==> src/rtl/rptr_handler.sv <==
// Read-domain pointer logic for an async FIFO: binary/Gray read pointers
// plus a registered empty flag computed from the post-read pointer.
module rptr_handler #(
  parameter int PTR_WIDTH = 3
) (
  input  logic               rclk,
  input  logic               rrst_n,
  input  logic               r_en,
  input  logic [PTR_WIDTH:0] g_wptr_sync,
  output logic [PTR_WIDTH:0] b_rptr,
  output logic [PTR_WIDTH:0] g_rptr,
  output logic               empty
);

  logic               rd;
  logic [PTR_WIDTH:0] b_next;
  logic [PTR_WIDTH:0] g_next;
  logic               empty_next;

  assign rd         = r_en & ~empty;
  assign b_next     = b_rptr + {{PTR_WIDTH{1'b0}}, rd};
  assign g_next     = (b_next >> 1) ^ b_next;
  // Full-width compare: the wrap bit separates "empty" from "one lap apart".
  assign empty_next = (g_next == g_wptr_sync);

  always_ff @(posedge rclk or negedge rrst_n) begin
    if (!rrst_n) begin
      b_rptr <= '0;
      g_rptr <= '0;
      empty  <= 1'b1;
    end else begin
      b_rptr <= b_next;
      g_rptr <= g_next;
      empty  <= empty_next;
    end
  end

endmodule

==> config.mk <==
export PLATFORM = ihp-sg13g2
export DESIGN_NAME = rptr_handler
export DESIGN_NICKNAME = d
export VERILOG_FILES = /design/src/rtl/rptr_handler.sv
export SDC_FILE = /design/constraint.sdc
export NUM_CORES = 1
export LEC_CHECK = 0
export BUFFER_PORTS_ARGS = -buffer_cell sg13g2_buf_2
export CAP_MARGIN = 30
export CORE_AREA = 25 25 88 91
export DETAILED_ROUTE_END_ITERATION = 16
export DIE_AREA = 0 0 113 116
export MAX_ROUTING_LAYER = Metal4
export PLACE_DENSITY_LB_ADDON = 0.05
export SLEW_MARGIN = 20
export SYNTH_ARGS = -nofsm -noshare
export SYNTH_HDL_FRONTEND = slang
export SYNTH_SLANG_ARGS = --single-unit
==> constraint.sdc <==
create_clock -name rclk -period 1 [get_ports rclk]
set_input_delay 0.2 -clock rclk [delete_from_list [all_inputs] [get_ports rclk]]
set_output_delay 0.2 -clock rclk [all_outputs]
set_load 0.1 [all_outputs]
### After elaboration in Yosys (flattened, before gate mapping)

Cells that the tools add are included.

* add/subtract/negate cells: 1
* multiply operators: 0
* divide/modulo/power cells: 0
* magnitude comparators: 0
* equal/unequal tests: 1
* shifts and indexed selects: 0
* mux-type cells: 0
* bitwise logic cells: 3
* reductions and logical operators: 0

Operators by type and width (number)
* $add A4 B1 Y4: 1
* $eq A4 B4 Y1: 1
* $xor A3 B4 Y4: 1
* $and A1 B1 Y1: 1
* $not A1 Y1: 1

* bits in registers: 9
* bits in latches: 0
* RAM bits: 0
* bits in read-only memories: 0
* input port bits: 7
* logic and storage cells: 8
* memories kept: 0

### Logic depth before layout (Yosys ltp)

Gate-level depths: netlist (run 1).

* depth after elaboration: 5
* mapped depth: 6
* mapped depth without buffers: 5

### Worst setup path before layout (run 1)

No wires, ideal clock.

* path kind: register -> register
* start point: register b_rptr[0]
* end point: register empty
* data arrival time: 1.244 ns
* data required time: 0.879 ns
* setup slack: -0.366 ns
* stages on the path, launching flop included: 6
* cells stage by stage: dfrbpq_1 -> and3_2 -> nand3_1 -> xnor2_1 -> xor2_1 -> or3_1

* cells in the longest elaborated chain, start to end: 3

Ends and longest elaborated chain
* from (decl): RTL line 10 `output logic [PTR_WIDTH:0] b_rptr,`
* from (signal assigned): RTL line 32 `b_rptr <= b_next;`
* $add A4 B1 Y4: RTL line 21 `assign b_next = b_rptr + {{PTR_WIDTH{1'b0}}, rd};`
* named net b_next[3]: RTL line 16 `logic [PTR_WIDTH:0] b_next;`
* $xor A3 B4 Y4: RTL line 22 `assign g_next = (b_next >> 1) ^ b_next;`
* $eq A4 B4 Y1: RTL line 24 `assign empty_next = (g_next == g_wptr_sync);`
* to (signal assigned): RTL line 34 `empty <= empty_next;`
* to (decl): RTL line 12 `output logic empty`

The timed path passes the listed nets, and every way through them passes these cells.

### Worst setup path in the final report (run 1)

* start point: register empty
* end point: register empty

* cells in the longest elaborated chain, start to end: 5

Ends and longest elaborated chain
* $not A1 Y1: RTL line 20 `assign rd = r_en & ~empty;`
* $and A1 B1 Y1: RTL line 20
* $add A4 B1 Y4: RTL line 21
* $xor A3 B4 Y4: RTL line 22
* $eq A4 B4 Y1: RTL line 24

No other way between the ends.

==> results of run 1 <==
## cell type report
cell class / count / area, µm² / area share
flip-flops and latches: 8 / 399 / 0.399
multi-input cells: 29 / 339 / 0.339
clock buffers: 3 / 27.2 / 0.0272
inverters: 2 / 10.9 / 0.0109
repair buffers: 27 / 223 / 0.223
## metrics by stage
| step | util | power, W | cells | area, µm² |
|---|---|---|---|---|
| floorplan | - | 0.00169 | 41 | 771 |
| CTS | 0.248 | 0.00209 | 68 | 992 |
| global route | 0.249 | 0.00219 | 69 | 1000 |
| detailed placement | 0.241 | 0.00197 | 65 | 965 |
| global placement | 0.241 | 0.00198 | 65 | 965 |
| finish | 0.249 | 0.00207 | 69 | 1000 |
## layout by cell type (no fill, tap or decap), drive strengths merged
cell type	count
and2	1
inv	2
dfrbpq	8
nor2	1
nand2	2
nand3b	2
xor2	3
o21ai	2
nand4	1
a221oi	1
a21oi	2
or3	1
buf	30
and3	1
nor2b	1
xnor2	8
nand3	2
nor3	1
## registers in the layout (all words and copies together), names as in the netlist
signal and cells:
b_rptr 4, g_rptr 3, empty 1
## routing by layer
layer / routed length, µm / vias up / global-route usage
Metal1: - / 201 / -
Metal3: 781 / 0 / 0.0311
Metal2: 833 / 144 / 0.0440
Metal5: 0 / - / -
Metal4: 0 / 0 / 0
## path summary, 6_finish.rpt
kind,depth (start not counted),to,start
worst max-delay path,6,empty,empty
worst min-delay path,1,b_rptr[1],rrst_n
worst max register to register,6,empty,empty
worst min register to register,1,g_rptr[1],b_rptr[2]
max in group asynchronous,1,g_rptr[2],rrst_n
min in group rclk,4,b_rptr[0],r_en
## power breakdown
part / switching (W) / total [W] / internal [W]
registers: 0.0000714 / 0.000744 / 0.000673
clock network: 0.0000683 / 0.000128 / 0.0000593
logic: 0.000866 / 0.00120 / 0.000330
total: 0.00101 / 0.00207 / 0.00106
## critical path, stage by stage, from the launching register on
cell	delay, ps
dfrbpq_1	200
and3_2	150
buf_1	110
nand3b_1	100
o21ai_1	60
a221oi_1	100
or3_1	140
## cell families (layout without fill, tap and decap cells)
family | count (synthesis) | count (layout) | synth area share
buffers and inverters | 4 | 32 | 0.0428
xor gates and xnor gates | 11 | 11 | 0.209
and+or+nand+nor | 13 | 13 | 0.169
AOI/OAI and AO/OA | 5 | 5 | 0.0665
DFF | 8 | 8 | 0.513
==> impl_metrics.yaml, run 1 <==
detailed_routing:
  routed_wl_um: 1620
  num_vias: 345
  avgViaCountPerCell: 5.00
  firstDrtPassIters: 4
  ant_nets: 0
  wl_per_cell_um: 23.4
  drt_iter0_drc: 18
  remaining_drc_errors: 0
timing:
  worst_pin_slew_ps: 216
  final_max_slew_viol_count: 0
  fin_tns_setup_ps: 0
  period_share: 0.963
  fin_crit_ps: 963
  timing.hold.ws_ps: 310
  rsz0062_at_grt: "yes"
  max_slew_margin: 0.914
  setup_ws_ps: 37.2
  skew_ps: 2.70
  setup_viol: 0
  max_freq_mhz: 1040
  fanout_violations: 0
  finalHoldViolCount: 0
placed_design:
  io_buffers: 15
  pre_cts_slack_ps: -45.0
  dp_hpwl_um: 1370
  gp_congestion: 0.608
die:
  coreArea_um2: 4010
  num_rows: 17
  dieArea_um2: 13100
  die_x_um: 113
  start_util: 0.190
  io_pins: 16
  fp.dieH_um: 116
  num_tap_cells: 0
clocking:
  ctsHoldBuffers: 0
  cts.clk_slew.worst_paths_ps: 50
  cts-root-buf: "buf_2"
  cts_resized: 0
  htree_levels: 1
  clock_path_buffers: 2
  cts_tree: "built"
  clock_latency_ps: 150
  clock_sinks: 8
  cts_setup_buffers: 0
  cts_buffers: 3
yosys:
  yosysWarnings: 1
  ys_types: 19
  synthCells: 41
  synth_ff_type: "dfrbpq_1"
  yosysTopAreaCell: "dfrbpq_1"
  syn-num-nets: 48
  synth_common_cells: "8 x dfrbpq_1, 8 x xnor2_1, 3 x xor2_1"
  synth_top_area_share: 0.513
  yosysSeqAreaShare: 0.513
  syn_area_um2: 764
  synthTopCellsByArea: "dfrbpq_1 51%, xnor2_1 15%, xor2_1 5.7%, nand3b_1 3.3%, a21oi_1 2.4%"
  postSynthAreaPerCell_um2: 18.6
  synth_seq_cells: 8
grt:
  antenna_found_initial: 0
  grt_use_total: 0.0255
  grt_pass1_wl_um: 2490
  gr-total-overflow: 0
  grt_max_degree: 9
  grt_pass1_vias: 384
critical_path:
  cp.required_ps: 1040
  reg2reg_slack_ps: 40
  worst-setup-path-type: "reg -> reg"
  start_kind: "flip-flop"
  worstPathMaxFanout: 4
  worstPathArrival_ps: 1000
  worstSetupEndpointType: "flip-flop"
outcome:
  status: "completed"
layout:
  syn_to_final_growth_pct: 30.9
  antennaDiodeCount: 0
  fin_nets: 78
  layout-drive-gt1-share: 0.333
  fill_cells: 289
power:
  peakVddDrop_v: 0.00494
  leakage_nw: 191
  p_per_area_nw_per_um2: 2070
flow_run:
  maxCapViolations: 0
worst_hold_path:
  min_path_type: "in -> async"
Power figures use the tool's default switching activity.
==> inputs of run 2 (changes only) <==
--- a/config.mk
+++ b/config.mk
@@ -7,9 +7,9 @@
 export LEC_CHECK = 0
 export BUFFER_PORTS_ARGS = -buffer_cell sg13g2_buf_2
 export CAP_MARGIN = 30
-export CORE_AREA = 25 25 88 91
+export CORE_AREA = 30 30 93 96
 export DETAILED_ROUTE_END_ITERATION = 16
-export DIE_AREA = 0 0 113 116
+export DIE_AREA = 0 0 123 126
 export MAX_ROUTING_LAYER = Metal4
 export PLACE_DENSITY_LB_ADDON = 0.05
 export SLEW_MARGIN = 20
==> run 2 against run 1 <==
  * Via count increased by 1.2%
  * Critical path depth did not move
  * Clock skew is 2.9 ps higher
  * Global-route usage decreased by 0.19 points
  * Non-clock buffer count shrank 1
  * Sequential power about the same
  * Critical endpoint unchanged
  * Largest cell class unchanged
  * Largest power group unchanged
==> impl_metrics.yaml, run 2 (synthesis gave the netlist of run 1 again) <==
timing:
  timing.hold.ws_ps: 303
  final_max_slew_viol_count: 0
  period_share: 0.978
  finalHoldViolCount: 0
  max_freq_mhz: 1020
  max_slew_margin: 0.912
  fanout_violations: 0
  worst_pin_slew_ps: 220
  setup_ws_ps: 22.5
  setup_viol: 0
  rsz0062_at_grt: "yes"
  skew_ps: 5.58
  fin_crit_ps: 978
  fin_tns_setup_ps: 0
critical_path:
  worstPathArrival_ps: 1020
  rr_endpoint: "empty"
  timing.rr.start: "empty"
  ff2ff_path_depth: 6
  cp.required_ps: 1050
  endpoint: "empty"
  crit_start: "empty"
  worstSetupEndpointType: "flip-flop"
  worst-setup-path-type: "reg -> reg"
  worstPathMaxFanout: 4
  start_kind: "flip-flop"
  reg2reg_slack_ps: 20
layout:
  seqCellArea_um2: 399
  largest_reg_flops: 4
  final_common_cell: "buf_2"
  fin_util: 0.248
  fin_nets: 77
  syn_to_final_growth_pct: 30.2
  layout-drive-gt1-share: 0.353
  fill_cells: 293
  antennaDiodeCount: 0
  multi_input_area_um2: 339
  reg_top3: "b_rptr (4), g_rptr (3), empty (1)"
  final_cell_mix: "19 x buf_2, 10 x buf_1, 8 x xnor2_1"
  regMostFlops: "b_rptr"
clocking:
  ctsHoldBuffers: 0
  cts_buffers: 3
  htree_levels: 1
  cts_tree: "built"
  cts.clk_slew.worst_paths_ps: 50
  clock_path_buffers: 2
  cts-root-buf: "buf_2"
  clock_latency_ps: 150
  clock_sinks: 8
die:
  coreArea_um2: 4010
  num_rows: 17
  die_x_um: 123
  io_pins: 16
  fp.dieH_um: 126
  num_tap_cells: 0
  dieArea_um2: 15500
  start_util: 0.190
detailed_routing:
  firstDrtPassIters: 2
  remaining_drc_errors: 0
  wl_per_cell_um: 26.1
  drt_iter0_drc: 11
  routed_wl_um: 1780
  ant_nets: 0
  avgViaCountPerCell: 5.13
  num_vias: 349
placed_design:
  dp_hpwl_um: 1480
  gp_congestion: 0.598
  io_buffers: 15
  pre_cts_slack_ps: -43.1
worst_hold_path:
  min_path_type: "in -> async"
grt:
  grt_max_degree: 9
  antenna_found_initial: 0
  gr-total-overflow: 0
  grt_pass1_vias: 417
  grt_use_total: 0.0236
  grt_pass1_wl_um: 2710
power:
  p_total_w: 0.00208
  p_per_area_nw_per_um2: 2090
  peakVddDrop_v: 0.00538
  leakage_nw: 190
flow_run:
  maxCapViolations: 0
outcome:
  status: "completed"
==> run 2: per-layer routing <==
metal	up-vias	share of wire	GRT usage	routed length [µm]
Metal4	0	0	0	0
Metal1	197	-	-	-
Metal2	152	0.48	0.0367	852
Metal5	-	0	-	0
Metal3	0	0.52	0.0315	924
==> run 2: critical path, cell delays in order, from the launching register on <==
cell and delay [ps]:
dfrbpq_1 200, and3_2 150, buf_1 120, nand3b_1 100, o21ai_1 50, a221oi_1 110
or3_1 140
==> run 2: final cells by class <==
type                       instances  area share
sequential                         8       0.401
inverter                           2      0.0109
timing repair buffer              26       0.219
clock buffer                       3      0.0274
multi-input combinational         29       0.341
==> run 2: how the worst min path moves through the flow <==
stage	slack [ps]	endpoint	cells after the start	start
6_report	300	b_rptr[1]	1	rrst_n
5_1_grt	300	b_rptr[1]	1	rrst_n
4_1_cts	310	b_rptr[1]	1	rrst_n
3_5_place_dp	300	g_rptr[1]	1	b_rptr[2]
3_3_place_gp	300	g_rptr[1]	1	b_rptr[2]
2_1_floorplan	300	empty	0	rrst_n
==> run 2: metrics by stage <==
step	instances	cell area, µm²
floorplan	41	771
global placement	64	960
CTS	67	987
global route	68	994
detailed placement	64	960
finish	68	994
==> run 2: report_power, final <==
group          internal, W  switching [W]
Clock            0.0000593      0.0000694
Sequential        0.000673      0.0000693
Combinational     0.000327       0.000881
==> run 2: timing repair <==
action                                 CTS  global route
gates resized for setup                  0             0
setup endpoints to repair                0             2
setup buffers                            0             1
endpoints found under the hold margin    0             0
==> inputs of run 3 (changes only) <==
--- a/config.mk
+++ b/config.mk
@@ -5,6 +5,7 @@
 export SDC_FILE = /design/constraint.sdc
 export NUM_CORES = 1
 export LEC_CHECK = 0
+export ABC_AREA = 1
 export BUFFER_PORTS_ARGS = -buffer_cell sg13g2_buf_2
 export CAP_MARGIN = 30
 export CORE_AREA = 30 30 93 96
==> run 3 against run 2 <==
  * Area after synthesis grew 3.8%
  * Sequential cell count unchanged
  * Global-route usage up 0.19 points
  * Synthesized cell count up 39%
  * Setup slack better by 45 ps
  * Hold slack worse by 52 ps
  * First-iteration DRC count decreased by 36%
  * Cell area rose by 8.6%
  * Sequential share of layout area decreased by 3.2 points
  * Critical endpoint unchanged
  * Largest power group unchanged
==> impl_metrics.yaml, run 3 <==
outcome:
  status: "completed"
layout:
  layout-drive-gt1-share: 0.326
  final_common_cell: "buf_2"
  instances_no_fill: 89
  fill_cells: 294
  antennaDiodeCount: 0
  fin_util: 0.269
  regMostFlops: "b_rptr"
  largest_reg_flops: 4
  fin_nets: 97
  final_cell_area_um2: 1080
  syn_to_final_growth_pct: 36.2
  final_cell_mix: "18 x buf_2, 16 x nand2_1, 15 x buf_1"
  reg_top3: "b_rptr (4), g_rptr (3), empty (1)"
placed_design:
  io_buffers: 15
  dp_hpwl_um: 1570
  dpl_cell_area_um2: 1010
  dp_cells: 83
  gp_congestion: 0.600
clocking:
  clock_path_buffers: 2
  cts_buffers: 3
  clock_latency_ps: 160
  htree_levels: 1
  cts_tree: "built"
  clock_sinks: 8
  cts.clk_slew.worst_paths_ps: 50
  cts-root-buf: "buf_2"
grt:
  busiest_layer: "Metal2"
  gr-total-overflow: 0
  grtUsagemetal3: 0.0290
  antenna_found_initial: 0
  grt_pass1_vias: 455
  grt_use_total: 0.0255
  grt_use_metal4: 0
  grt_use_metal2: 0.0463
  grt_pass1_wl_um: 2890
  grt_max_degree: 9
power:
  p_per_area_nw_per_um2: 2050
  peakVddDrop_v: 0.00707
  leakage_nw: 185
die:
  die_x_um: 123
  dieArea_um2: 15500
  coreArea_um2: 4010
  io_pins: 16
  fp.dieH_um: 126
  start_util: 0.198
  num_rows: 17
  num_tap_cells: 0
yosys:
  yosysWarnings: 1
  yosysSeqAreaShare: 0.494
  synth_comb_area_leader: "simple AND/OR/NAND/NOR gates"
  postSynthAreaPerCell_um2: 13.9
  synth_top_area_share: 0.494
  ys_types: 10
  synthCells: 57
  synth_ff_type: "dfrbpq_1"
  synthMuxAreaShare: 0
  synth_seq_cells: 8
  synthTopCellsByArea: "dfrbpq_1 49%, nand2_1 16%, nand3_1 14%, inv_1 6.2%, xnor2_1 5.5%"
  synth_common_cells: "18 x nand2_1, 12 x nand3_1, 9 x inv_1, 8 x dfrbpq_1"
  yosysTopAreaCell: "dfrbpq_1"
  syn_area_um2: 793
  synth_simple_gate_area_frac: 0.380
  post-synth-top-count-cell: "nand2_1"
  synthXorXnorAreaFrac: 0.0549
  synth_compound_area_frac: 0
  syn-num-nets: 64
timing:
  max_freq_mhz: 1070
  rsz0062_at_grt: "yes"
  fanout_violations: 0
  setup_viol: 0
  worst_pin_slew_ps: 218
  skew_ps: 4.83
  max_slew_margin: 0.913
  period_share: 0.933
  fin_crit_ps: 933
  finalHoldViolCount: 0
  final_max_slew_viol_count: 0
detailed_routing:
  routed_wl_um: 1870
  drt_iter0_drc: 7
  avgViaCountPerCell: 4.57
  remaining_drc_errors: 0
  num_vias: 407
  ant_nets: 0
  firstDrtPassIters: 2
  wl_per_cell_um: 21.0
worst_hold_path:
  min_path_type: "in -> reg"
critical_path:
  crit_top_cell: "nand2_2"
  start_kind: "flip-flop"
  crit_chain: "nor2b_2, nand2_2, nand2_2, inv_1, nand2_1, nand3_1, nand2_2, nand3_1"
  worst-setup-path-type: "reg -> reg"
  cp.required_ps: 1040
  worstSetupEndpointType: "flip-flop"
  path_delay_family: "simple AND/OR/NAND/NOR gates"
  cp.buffers_inverters: 1
  critPathSlowestCell: "dfrbpq_2"
  worstPathArrival_ps: 970
  slowest_delay_ps: 220
  worstPathMaxFanout: 5
flow_run:
  maxCapViolations: 0
[run 3: changes by cell type in the layout (fill, tap and decap cells not counted), sizes merged, moves of 2 or more]
cell	delta
nand3	+10
buf	+4
a21oi	-2
inv	+7
o21ai	-2
xnor2	-5
xor2	-3
nand3b	-2
nand2	+19
[run 3: what timing repair did]
item / CTS / global route
setup buffers: 0 / 2
resized for setup: 0 / 4
endpoints found under the setup margin: 0 / 1
hold buffers: 0 / 0
[run 3: cells by family (layout without fill, tap and decap cells)]
kind of cell	after synthesis	count (layout)
flip-flops	8	8
buffers and inverters	10	42
AND/OR/NAND/NOR	36	36
XOR/XNOR	3	3
[run 3: metal layers]
layer   vias to the layer above  wire length (µm)
Metal1                      247                 -
Metal5                        -                 0
Metal3                        6               804
Metal4                        0                30
Metal2                      154              1040
[run 3: path summary, 6_finish.rpt]
kind,from,end,slack (ps),cells after the start
min in group asynchronous,rrst_n,b_rptr[0],300,1
min,g_wptr_sync[0],empty,250,3
min reg2reg,b_rptr[0],b_rptr[0],350,1
max reg2reg,b_rptr[0],empty,70,8
max,b_rptr[0],empty,70,8
max in group asynchronous,rrst_n,g_rptr[2],670,1
[run 3: power breakdown]
group / internal (W) / switching [W]
combinational: 0.000372 / 0.000954
clock: 0.0000706 / 0.0000750
sequential: 0.000673 / 0.0000717
total: 0.00112 / 0.00110
[run 3: stage by stage]
step	hold WS [ps]	power, W	setup TNS (ps)	setup WS, ps
after floorplan	297	0.00171	-60.9	-60.9
after global placement	336	0.00206	-22.9	-22.9
after detailed placement	335	0.00206	-28.2	-28.2
after CTS	262	0.00221	0	12.3
after global routing	266	0.00239	-47.7	-47.7
final	252	0.00222	0	67.2
[run 3: final cells by class]
| cell class | instances | area, µm² | area share |
|---|---|---|---|
| multi-input cells | 39 | 359 | 0.333 |
| inverters | 9 | 49.0 | 0.0454 |
| clock buffers | 4 | 34.5 | 0.0319 |
| repair buffers | 29 | 238 | 0.220 |
| flip-flops and latches | 8 | 399 | 0.370 |
[run 3: tightest hold or removal path, delay by kind of cell]
kind	cells	cell delay [ps]
AND/OR/NAND/NOR	1	40
buffers and inverters	1	60
XOR/XNOR	1	60
